## config.mk

```make
export PLATFORM = asap7
export DESIGN_NAME = ime_search_ctrl
export DESIGN_NICKNAME = d
export VERILOG_FILES = /design/src/rtl/ime_search_ctrl.sv
export SDC_FILE = /design/constraint.sdc
export NUM_CORES = 1
export LEC_CHECK = 0
export BUFFER_PORTS_ARGS = -buffer_cell BUFx2_ASAP7_75t_R
export CORE_MARGIN = 1.2
export CORE_UTILIZATION = 51
export CORNER = TC
export DETAILED_ROUTE_END_ITERATION = 7
export PLACE_DENSITY = 0.79
export SYNTH_ARGS = -nofsm -noshare
export SYNTH_HDL_FRONTEND = slang
export SYNTH_SLANG_ARGS = --single-unit
```

## constraint.sdc

```tcl
# times in ps, capacitances in fF
create_clock -name clk -period 1195 [get_ports clk]
set_input_delay 119.5 -clock clk [delete_from_list [all_inputs] [get_ports clk]]
set_output_delay 119.5 -clock clk [all_outputs]
set_load 5 [all_outputs]
```

## src/rtl/ime_search_ctrl.sv

```systemverilog
// Integer-pel full-search sequencer for the IME 4x4 cost stage: issues a raster of
// candidate MVs, delays their MV cost to line up with the SAD engine, keeps per-block minima.
module ime_search_ctrl #(
    parameter int SR       = 16,
    parameter int MV_W     = 8,
    parameter int LAMBDA_W = 8,
    parameter int MVC_W    = 16,
    parameter int COST_LEN = 16,
    parameter int BLK_NUM  = 16,
    parameter int SAD_LAT  = 2
) (
    input  logic                          clk,
    input  logic                          rstn,
    input  logic                          start_i,
    input  logic [MV_W-1:0]               pmv_x_i,
    input  logic [MV_W-1:0]               pmv_y_i,
    input  logic [LAMBDA_W-1:0]           lambda_i,
    input  logic                          cand_rdy_i,
    output logic                          cand_v_o,
    output logic [MV_W-1:0]               cand_mv_x_o,
    output logic [MV_W-1:0]               cand_mv_y_o,
    output logic [MVC_W-1:0]              mv_cost_o,
    output logic                          sad4x4_v_o,
    input  logic [BLK_NUM*COST_LEN-1:0]   cost4x4_i,
    output logic [BLK_NUM*COST_LEN-1:0]   best_cost_o,
    output logic [BLK_NUM*2*MV_W-1:0]     best_mv_o,
    output logic                          busy_o,
    output logic                          done_o
);

    typedef enum logic [1:0] {S_IDLE, S_SCAN, S_DRAIN, S_DONE} state_t;

    typedef struct packed {
        logic                v;
        logic [2*MV_W-1:0]   mv;
        logic [MVC_W-1:0]    cost;
    } pipe_t;

    localparam int PROD_W = LAMBDA_W + MV_W + 2;
    localparam int WIDE_W = (PROD_W > MVC_W) ? PROD_W : MVC_W;
    localparam int DCNT_W = $clog2(SAD_LAT + 1) + 1;
    localparam logic [MV_W-1:0] MV_LO = MV_W'(-SR);
    localparam logic [MV_W-1:0] MV_HI = MV_W'(SR - 1);

    state_t                 state_q, state_d;
    logic [MV_W-1:0]        x_q, x_d, y_q, y_d;
    logic [MV_W-1:0]        pmv_x_q, pmv_y_q;
    logic [LAMBDA_W-1:0]    lambda_q;
    logic [DCNT_W-1:0]      dcnt_q, dcnt_d;
    logic                   start_acc;
    logic                   hs;

    pipe_t                  pipe_q [SAD_LAT];
    logic                   cmp_v_q;
    logic [2*MV_W-1:0]      cmp_mv_q;

    logic [COST_LEN-1:0]    best_cost_q [BLK_NUM];
    logic [COST_LEN-1:0]    best_cost_d [BLK_NUM];
    logic [2*MV_W-1:0]      best_mv_q   [BLK_NUM];
    logic [2*MV_W-1:0]      best_mv_d   [BLK_NUM];

    logic [MV_W:0]          dx, dy, adx, ady;
    logic [MV_W+1:0]        dsum;
    logic [WIDE_W-1:0]      prod;
    logic [MVC_W-1:0]       mvc;

    assign hs = (state_q == S_SCAN) && cand_rdy_i;

    // NOTE: every always_comb assigns all its outputs a default first, so no path
    // leaves a signal unassigned and no latch can be inferred.
    always_comb begin
        state_d   = state_q;
        x_d       = x_q;
        y_d       = y_q;
        dcnt_d    = dcnt_q;
        start_acc = 1'b0;
        unique case (state_q)
            S_IDLE: begin
                if (start_i) begin
                    start_acc = 1'b1;
                    x_d       = MV_LO;
                    y_d       = MV_LO;
                    state_d   = S_SCAN;
                end
            end
            S_SCAN: begin
                dcnt_d = '0;
                if (cand_rdy_i) begin
                    if (x_q == MV_HI) begin
                        if (y_q == MV_HI) begin
                            state_d = S_DRAIN;
                        end else begin
                            x_d = MV_LO;
                            y_d = y_q + 1'b1;
                        end
                    end else begin
                        x_d = x_q + 1'b1;
                    end
                end
            end
            S_DRAIN: begin
                // Hold until the last issued candidate has reached the compare stage.
                if (dcnt_q == DCNT_W'(SAD_LAT)) state_d = S_DONE;
                else                             dcnt_d  = dcnt_q + 1'b1;
            end
            S_DONE:  state_d = S_IDLE;
            default: state_d = S_IDLE;
        endcase
    end

    // MV cost on the issued candidate: sign-extended differences, then saturate the product.
    always_comb begin
        dx   = {x_q[MV_W-1], x_q} - {pmv_x_q[MV_W-1], pmv_x_q};
        dy   = {y_q[MV_W-1], y_q} - {pmv_y_q[MV_W-1], pmv_y_q};
        adx  = dx[MV_W] ? (~dx + 1'b1) : dx;
        ady  = dy[MV_W] ? (~dy + 1'b1) : dy;
        dsum = {1'b0, adx} + {1'b0, ady};
        prod = WIDE_W'(lambda_q) * WIDE_W'(dsum);
        mvc  = prod[MVC_W-1:0];
        if (prod > WIDE_W'({MVC_W{1'b1}})) mvc = '1;
    end

    always_comb begin
        best_cost_d = best_cost_q;
        best_mv_d   = best_mv_q;
        for (int i = 0; i < BLK_NUM; i++) begin
            if (start_acc) begin
                best_cost_d[i] = '1;
                best_mv_d[i]   = '0;
            end else if (cmp_v_q && (cost4x4_i[i*COST_LEN +: COST_LEN] < best_cost_q[i])) begin
                // Strict less-than: a tie keeps the earlier raster candidate.
                best_cost_d[i] = cost4x4_i[i*COST_LEN +: COST_LEN];
                best_mv_d[i]   = cmp_mv_q;
            end
        end
    end

    // NOTE: sequential state is written only with non-blocking assignments so every
    // register samples its inputs from before the clock edge.
    always_ff @(posedge clk or negedge rstn) begin
        if (!rstn) begin
            state_q  <= S_IDLE;
            x_q      <= '0;
            y_q      <= '0;
            dcnt_q   <= '0;
            pmv_x_q  <= '0;
            pmv_y_q  <= '0;
            lambda_q <= '0;
        end else begin
            state_q <= state_d;
            x_q     <= x_d;
            y_q     <= y_d;
            dcnt_q  <= dcnt_d;
            if (start_acc) begin
                pmv_x_q  <= pmv_x_i;
                pmv_y_q  <= pmv_y_i;
                lambda_q <= lambda_i;
            end
        end
    end

    // The last pipe stage drives sad4x4_v_o/mv_cost_o; cmp_* mirrors the ime_cost4x4 register.
    always_ff @(posedge clk or negedge rstn) begin
        if (!rstn) begin
            for (int k = 0; k < SAD_LAT; k++) pipe_q[k] <= '0;
            cmp_v_q  <= 1'b0;
            cmp_mv_q <= '0;
        end else begin
            pipe_q[0] <= '{v: hs, mv: {y_q, x_q}, cost: mvc};
            for (int k = 1; k < SAD_LAT; k++) pipe_q[k] <= pipe_q[k-1];
            cmp_v_q  <= pipe_q[SAD_LAT-1].v;
            cmp_mv_q <= pipe_q[SAD_LAT-1].mv;
        end
    end

    // NOTE: the result arrays are reset like any other register because they drive
    // outputs directly and must read 0 out of reset.
    always_ff @(posedge clk or negedge rstn) begin
        if (!rstn) begin
            for (int i = 0; i < BLK_NUM; i++) begin
                best_cost_q[i] <= '0;
                best_mv_q[i]   <= '0;
            end
        end else begin
            best_cost_q <= best_cost_d;
            best_mv_q   <= best_mv_d;
        end
    end

    for (genvar g = 0; g < BLK_NUM; g++) begin : g_pack
        assign best_cost_o[g*COST_LEN +: COST_LEN] = best_cost_q[g];
        assign best_mv_o[g*2*MV_W +: 2*MV_W]       = best_mv_q[g];
    end

    assign cand_v_o    = (state_q == S_SCAN);
    assign cand_mv_x_o = x_q;
    assign cand_mv_y_o = y_q;
    assign sad4x4_v_o  = pipe_q[SAD_LAT-1].v;
    assign mv_cost_o   = pipe_q[SAD_LAT-1].cost;
    assign busy_o      = (state_q != S_IDLE);
    assign done_o      = (state_q == S_DONE);

endmodule

```

==> impl_metrics.toml, run 1 <==
[outcome]
status = "finished with violations"
violations = "max-slew violations"

[worst_setup_path]
cp_slowest_cell = "DFFASRHQNx1"
r2r_cells = 35
cpPeakStageDelay_ps = 78
r2r_slack_ps = 13
endpoint_kind = "register"
timing.rr.end = "pipe_q[35]$_DFF_PN0_"
cp.required_ps = 1275
regToRegStartpoint = "cand_mv_y_o[2]$_DFFE_PN0P_"
path_class = "reg -> reg"
critPathMaxFanout = 7
crit_path_start_kind = "register"
worstPathArrival_ps = 1262
path_common_cell = "MAJx2"

[final_layout]
num_antenna_cells = 0
postLayoutCoreUtil_pct = 61.83
finish.instance_area_um2 = 634.0
nFillCells = 5157
final_nets = 5390
multiInputGateArea_um2 = 237.3
stdcell_count = 5385
drive_gt1_share_pct = 36.20
syn_to_final_growth_pct = 19.58
regArea_um2 = 242.6

[timing]
tightest_slew_ps = 350.8
skew_ps = 12.01
maxSlewHeadroom_pct = -9.635
fin_crit_ps = 1182
period_share_pct = 98.95
final_hold_viol_count = 0
fmax_mhz = 845.7
setup_tns_ps = 0
slew_viol_final = 91
rsz0062_at_grt = "yes"
setup_violations = 0

[detailed_routing]
wl_um = 14710
final_antenna_net_count = 0
drt_first_pass_iters = 5
wl_per_cell_um = 2.731
drtIter0Drc = 1628
drc = 0
vias = 40930
vias_per_cell = 7.601

[logic_synthesis]
synth_ff_type = "DFFASRHQNx1"
ys_top_cells_by_count = "INVx1 (698), DFFASRHQNx1 (640), AO21x1 (376)"
synth_seq_cells = 640
yosysUniqueCellTypes = 54
synthTopCellsByArea = "DFFASRHQNx1 (46%), AO21x1 (6.2%), INVx1 (5.8%)"
yosysSeqAreaShare_pct = 45.76
syn_avg_cell_area_um2 = 0.1432
ys_warn_count = 1
yosysMostFrequentCell = "INVx1"
netlist_area_um2 = 530.2
synth_top_cell_area_share_pct = 45.76
async_flop_share_pct = 100.0
syn_inst = 3703
yosys.area.top_type = "DFFASRHQNx1"

[floorplan]
placeableCoreArea_um2 = 1025
dieArea_um2 = 1200
die_height_um = 34.64
die_x_um = 34.64
start_util_pct = 51.71
io_pins = 832
rows = 118

[job]
maxCapViolations = 0

[clocking]
root_buffer = "BUFx8"
h-tree-depth = 2
path_clk_slew_ps = 18
clockBufferDepth = 3
cts-hold-fix-buffers = 0
clock_latency_ps = 101
clock-sinks = 640
cts_tree = "built"
cts_buffers = 37

[grt]
grt_pass1_vias = 35730
grt_pass1_wl_um = 21230
grt_overflow = 0
grt_max_degree = 192
track_usage_pct = 14.02

[placed_design]
dp_cells = 5285
placed_cell_area_um2 = 614.8
gp_congestion = 0.6138
dp_hpwl_um = 10880
io_buffer_count = 831

[min_path]
hp-class = "in -> async"
[worst max-delay path by stage]
stage / from / endpoint / cells past startpoint
after floorplan: cand_mv_x_o[2]$_DFFE_PN0P_ / pipe_q[38]$_DFF_PN0_ / 38
after global placement: cand_mv_y_o[2]$_DFFE_PN0P_ / pipe_q[35]$_DFF_PN0_ / 32
after detailed placement: cand_mv_y_o[2]$_DFFE_PN0P_ / pipe_q[34]$_DFF_PN0_ / 32
after CTS: cand_mv_x_o[2]$_DFFE_PN0P_ / pipe_q[48]$_DFF_PN0_ / 37
after global routing: cand_mv_y_o[2]$_DFFE_PN0P_ / pipe_q[42]$_DFF_PN0_ / 37
final: cand_mv_y_o[2]$_DFFE_PN0P_ / pipe_q[35]$_DFF_PN0_ / 35
[layer usage]
layer,track usage (%),vias up,wire (um)
M7,0,-,1
M6,0,2,4
M5,4.157,4,834
M4,5.762,644,2402
M3,27.84,3730,7032
M2,31.48,22310,4430
M1,-,14250,-
[registers in the layout, indices dropped and copies added (netlist names)]
| register | cells |
|---|---|
| cmp_mv_q | 16 |
| cand_mv_x_o | 8 |
| state_q | 2 |
| best_mv_o | 256 |
| pmv_x_q | 8 |
| cmp_v_q | 1 |
| best_cost_o | 256 |
| dcnt_q | 3 |
| lambda_q | 8 |
| cand_mv_y_o | 8 |
| mv_cost_o | 16 |
| sad4x4_v_o | 1 |
| pmv_y_q | 8 |
| pipe_q | 49 |
[cells in the final DEF, fill, tap and decap left out, types with 96 or more instances in the layout]
master,count
AO221x1,111
DFFASRHQNx1,640
OA211x2,190
AND2x2,108
INVx1,698
OR2x2,96
TIEHIx1,640
NOR2x1,191
AOI21x1,108
AO21x1,376
MAJx2,125
BUFx2,834
OR3x1,115
NAND2x1,119
[kinds of logic (layout without fill, tap and decap cells)]
group / after synthesis / after routing / share of synthesized area [%]
adder cells (fa/ha/maj): 171 / 171 / 4.865
flip-flops: 640 / 640 / 45.76
other: 1 / 640 / 0.008250
AO/OA/AOI/OAI: 1074 / 1074 / 23.49
AND/OR/NAND/NOR: 737 / 737 / 12.58
XOR/XNOR: 125 / 125 / 3.798
buffers and inverters: 955 / 1702 / 9.501
[area by class of cell]
cell class	instances	area share, %
well taps	296	1.361
flip-flops and latches	640	38.27
tie cells	640	4.415
clock buffers	51	2.148
inverters	706	4.928
repair buffers	928	11.17
clock inverters	17	0.2806
multi-input cells	2107	37.43
[per-stage QoR]
step | setup WS (ps) | hold slack, ps
after floorplan | 0.8810 | 46.63
after global placement | -21.09 | 46.67
after detailed placement | -42.35 | 46.91
after CTS | 5.141 | 30.86
after global routing | -12.78 | 29.25
final | 12.60 | 32.14
[what timing repair did]
item / in CTS / in global routing
pin swaps: 3 / 9
setup buffers: 6 / 24
resized for setup: 0 / 3
endpoints found under the setup margin: 12 / 16
cloned: 0 / 0
[critical path, delay by kind of cell, from the launching register on]
family	cells	cell delay (ps)
xor+xnor	3	116
buf+inv	5	104
fa+ha+maj	15	545
simple gates	3	51
flops	1	77
compound gates	9	262
Power of run 1 is left out: the tool's default activity adds up to more than one toggle a clock period on the data nets, which glitch-free logic cannot reach.
==> inputs of run 2 (changes only) <==
--- a/config.mk
+++ b/config.mk
@@ -13,2 +13,3 @@
 export PLACE_DENSITY = 0.79
+export SLEW_MARGIN = 20
 export SYNTH_ARGS = -nofsm -noshare
==> constraint.sdc (replaced) <==
# times in ps, capacitances in fF
create_clock -name clk -period 1195 [get_ports clk]
set_input_delay 239 -clock clk [delete_from_list [all_inputs] [get_ports clk]]
set_output_delay 239 -clock clk [all_outputs]
set_load 5 [all_outputs]
==> run 2 against run 1 <==
Compared with the run above:
- setup slack improved by 8.5 ps
- the flow now finishes without violations
- global-route usage about the same
- flip-flop and latch count unchanged
==> impl_metrics.toml, run 2 (synthesized netlist as in run 1, its figures left out) <==
[clocking]
cts-hold-fix-buffers = 0
clockBufferDepth = 3
root_buffer = "BUFx8"
cts_tree = "built"
path_clk_slew_ps = 17
h-tree-depth = 2
clock-sinks = 640
cts_buffers = 37
clock_latency_ps = 103

[detailed_routing]
wl_m2_um = 4465
wl_per_cell_um = 2.734
final_antenna_net_count = 0
wl_um = 14750
vias_per_cell = 7.645
drtIter0Drc = 1429
drc = 0
wl_m3_um = 6980
dr_wl_m4_um = 2407
drt_first_pass_iters = 8
vias = 41250

[worst_setup_path]
endpoint_kind = "register"
path_common_cell = "MAJx2"
cpPeakStageDelay_ps = 78
cp.required_ps = 1273
worstPathArrival_ps = 1252
path_class = "reg -> reg"
critPathMaxFanout = 6
crit_path_start_kind = "register"
cp_slowest_cell = "DFFASRHQNx1"

[timing]
fmax_mhz = 851.8
setup_tns_ps = 0
period_share_pct = 98.24
maxSlewHeadroom_pct = 16.85
setup_violations = 0
skew_ps = 13.33
rsz0062_at_grt = "yes"
holdWs_ps = 39.90
slew_viol_final = 0
final_hold_viol_count = 0
fin_crit_ps = 1174
tightest_slew_ps = 266.1

[floorplan]
rows = 118
io_pins = 832
placeableCoreArea_um2 = 1025
die_height_um = 34.64
die_x_um = 34.64
dieArea_um2 = 1200
start_util_pct = 51.71

[grt]
grt_pass1_wl_um = 21230
grt_max_degree = 137
grt_overflow = 0
grt_pass1_vias = 35790
track_usage_pct = 14.04

[placed_design]
io_buffer_count = 831
dp_hpwl_um = 11020
gp_congestion = 0.6152

[final_layout]
final_cell_mix = "BUFx2 (833), INVx1 (697), DFFASRHQNx1 (640), TIEHIx1 (640), AO21x1 (376)"
drive_gt1_share_pct = 36.31
mostFrequentLayoutCell = "BUFx2"
nFillCells = 5221
syn_to_final_growth_pct = 19.83
num_antenna_cells = 0
final_nets = 5401

[outcome]
status = "finished, final reports clean"

[min_path]
hp-class = "reg -> reg"

[job]
maxCapViolations = 0
==> run 2: critical path, delay by kind of cell (launching register included) <==
family,cells,cell delay (ps)
simple gates,4,74
flops,1,78
compound gates,8,192
xor+xnor,3,131
buf+inv,4,74
fa+ha+maj,17,597
==> run 2: per-stage QoR <==
stage,instances,util [%],setup WS [ps],instance area (um^2)
CTS,5369,61.62,7.338,631.8
floorplan,4342,-,0.8810,558.1
global placement,5291,59.98,-19.74,615.1
finish,5396,61.96,21.06,635.3
detailed placement,5298,60.08,-33.08,616.1
global route,5396,61.96,-9.477,635.3
==> run 2: repair_timing <==
item                                   in CTS  in global routing
endpoints found under the hold margin       0                  0
resized for setup                           0                  2
pin swaps                                   2                 25
setup buffers                               3                 23
setup endpoints to repair                  12                 16
==> run 2: path summary, 6_finish.rpt <==
check,to,startpoint,slack (ps),cells after the start
max in group asynchronous,lambda_q[5]$_DFFE_PN0P_,rstn,713,4
hold reg to reg,cmp_mv_q[3]$_DFF_PN0_,pipe_q[19]$_DFF_PN0_,40,1
setup / recovery,pipe_q[48]$_DFF_PN0_,cand_mv_y_o[2]$_DFFE_PN0P_,21,36
min in group asynchronous,best_cost_o[137]$_DFFE_PN0P_,rstn,137,1
setup reg to reg,pipe_q[48]$_DFF_PN0_,cand_mv_y_o[2]$_DFFE_PN0P_,21,36
hold / removal,cmp_mv_q[3]$_DFF_PN0_,pipe_q[19]$_DFF_PN0_,40,1
==> run 2: cell type report <==
cell class                 count  area [um^2]  area share, %
clock inverter                16        1.589         0.2501
multi-input combinational   2107        237.2          37.34
tap                          296        8.631          1.359
clock buffer                  52        13.84          2.178
sequential                   640        242.6          38.19
inverter                     706        31.26          4.920
tie                          640        27.99          4.406
timing repair buffer         939        72.17          11.36
==> run 2: metal layers <==
metal,track usage [%],part of all wire [%],up-vias
M6,0,0.0068,2
M2,31.40,30,22560
M3,27.78,47,3754
M1,-,-,14270
M7,0,0.020,-
M4,5.577,16,651
M5,4.584,6.0,10
Power of run 2 is left out for the same reason.
==> inputs of run 3 (changes only) <==
--- a/config.mk
+++ b/config.mk
@@ -9,6 +9,5 @@
 export CORE_MARGIN = 1.2
-export CORE_UTILIZATION = 51
+export CORE_UTILIZATION = 40
 export CORNER = TC
 export DETAILED_ROUTE_END_ITERATION = 7
-export PLACE_DENSITY = 0.79
 export SLEW_MARGIN = 20
--- a/constraint.sdc
+++ b/constraint.sdc
@@ -4,2 +4,2 @@
 set_output_delay 239 -clock clk [all_outputs]
-set_load 5 [all_outputs]
+set_load 10 [all_outputs]
==> run 3 against run 2 <==
Compared with the run above:
- die area increased by 25%
- global-route usage decreased by 2.1 points
- first-iteration DRC count decreased by 15%
- hold slack got worse by 1.0 ps
- final cell count increased by 1.3%
- design area increased by 1.1%
- maximum frequency decreased by 1.1%
- flip-flop and latch count unchanged
- routed wire length increased by 6.0%
- sequential share of layout area decreased by 0.42 points
- setup slack got worse by 13 ps
- count of clock-buffer cells in the layout increased by 8
- critical path type unchanged
- largest cell class unchanged
==> impl_metrics.toml, run 3 (synthesized netlist as in run 1, its figures left out) <==
[outcome]
status = "finished, final reports clean"

[placed_design]
placed_cell_area_um2 = 618.5
dp_hpwl_um = 11570
io_buffer_count = 831
dp_worst_setup_slack_ps = -17.80
gp_congestion = 0.5958

[worst_setup_path]
r2r_cells = 35
critPathBufInv = 7
cp_slowest_cell = "DFFASRHQNx1"
cp.required_ps = 1271
cpPeakStageDelay_ps = 78
regToRegStartpoint = "cand_mv_x_o[2]$_DFFE_PN0P_"
path_class = "reg -> reg"
endpoint_kind = "register"
critPathMaxFanout = 8
worstPathArrival_ps = 1264
timing.rr.end = "pipe_q[40]$_DFF_PN0_"
critical-path-top-delay-family = "adder cells"
r2r_slack_ps = 8
crit_path_start_kind = "register"
path_common_cell = "MAJx2"

[floorplan]
dieArea_um2 = 1506
die_height_um = 38.81
io_pins = 832
start_util_pct = 40.32
die_x_um = 38.81
rows = 134
placeableCoreArea_um2 = 1315

[min_path]
holdPathEnd = "cmp_mv_q[9]$_DFF_PN0_"
hp-class = "reg -> reg"
hold_start = "pipe_q[25]$_DFF_PN0_"
hold_path_depth = 1

[timing]
slew_viol_final = 0
final_hold_viol_count = 0
period_share_pct = 99.37
setup_tns_ps = 0
skew_ps = 11.93
fin_ws_ps = 7.578
fmax_mhz = 842.2
maxSlewHeadroom_pct = 21.86
fin_crit_ps = 1187
tightest_slew_ps = 250.1
setup_violations = 0
rsz0062_at_grt = "yes"

[final_layout]
finish.instance_area_um2 = 642.4
num_antenna_cells = 0
syn_to_final_growth_pct = 21.16
final_cell_mix = "BUFx2 (838), INVx1 (698), DFFASRHQNx1 (640), TIEHIx1 (640), AO21x1 (376)"
postLayoutCoreUtil_pct = 48.86
drive_gt1_share_pct = 36.72
final_nets = 5433
mostFrequentLayoutCell = "BUFx2"

[detailed_routing]
drc = 0
final_antenna_net_count = 0
vias = 40870
vias_per_cell = 7.476
wl_per_cell_um = 2.860
wl_um = 15630
drt_first_pass_iters = 5
drtIter0Drc = 1211

[clocking]
clock_latency_ps = 103
path_clk_slew_ps = 17
cts_buffers = 39
cts_tree = "built"
root_buffer = "BUFx8"
clockBufferDepth = 3
cts-hold-fix-buffers = 0
h-tree-depth = 2
clock-sinks = 640

[grt]
grt_pass1_wl_um = 22450
grt_overflow = 0
grt_pass1_vias = 35170
grt_max_degree = 192
track_usage_pct = 11.97

[job]
maxCapViolations = 0
[run 3: cell count changes in the layout (fill, tap and decap cells not counted), moves of 2 or more]
cell,previous run,this run
INVx2,3,1
BUFx3,87,103
BUFx6f,17,26
BUFx2,833,838
BUFx24,1,7
INVx3,11,5
BUFx8,13,17
BUFx16f,37,35
[run 3: per-stage QoR]
stage / hold slack (ps) / cells
2_1_floorplan: 46.63 / 4342
3_3_place_gp: 46.68 / 5338
3_5_place_dp: 46.91 / 5348
4_1_cts: 41.27 / 5423
5_1_grt: 39.26 / 5467
6_report: 38.88 / 5467
[run 3: layout make-up]
class / instances / area [um^2]
clock inverters: 9 / 1.575
repair buffers: 969 / 77.01
tie cells: 640 / 27.99
multi-input cells: 2107 / 237.3
well taps: 336 / 9.798
fillers: 7032 / 672.5
clock buffers: 60 / 14.81
flip-flops and latches: 640 / 242.6
inverters: 706 / 31.26
[run 3: how the worst max path moves through the flow]
| stage | startpoint | endpoint | slack [ps] | cells after the start |
|---|---|---|---|---|
| floorplan | cand_mv_x_o[2]$_DFFE_PN0P_ | pipe_q[38]$_DFF_PN0_ | 1 | 38 |
| global placement | cand_mv_y_o[2]$_DFFE_PN0P_ | pipe_q[35]$_DFF_PN0_ | -13 | 35 |
| detailed placement | cand_mv_y_o[1]$_DFFE_PN0P_ | pipe_q[35]$_DFF_PN0_ | -18 | 35 |
| CTS | cand_mv_x_o[2]$_DFFE_PN0P_ | pipe_q[35]$_DFF_PN0_ | 0.4 | 34 |
| finish | cand_mv_x_o[2]$_DFFE_PN0P_ | pipe_q[40]$_DFF_PN0_ | 8 | 35 |
| global route | cand_mv_x_o[2]$_DFFE_PN0P_ | pipe_q[34]$_DFF_PN0_ | -19 | 36 |
[run 3: routing by layer]
metal  track usage [%]  routed length, um  up-vias
M7                   0                  0        -
M6                   0                  6        0
M5               3.678                817        4
M4               4.557               1848      607
M3               23.29               7327     2864
M2               27.46               5633    23060
M1                   -                  -    14330
[run 3: what timing repair did]
item | CTS | global route
setup endpoints to repair | 12 | 16
pin swaps | 3 | 48
setup buffers | 6 | 35
gates resized for setup | 0 | 6
hold endpoints to repair | 0 | 0
gates cloned | 0 | 0
[run 3: worst register-to-register path: cells and delay by family, from the launching register on]
| kind | cells | stage delay [ps] |
|---|---|---|
| simple gates | 4 | 88 |
| buf+inv | 7 | 134 |
| compound gates | 7 | 223 |
| flops | 1 | 78 |
| xor+xnor | 2 | 83 |
| fa+ha+maj | 15 | 557 |
Power of run 3 is left out for the same reason.
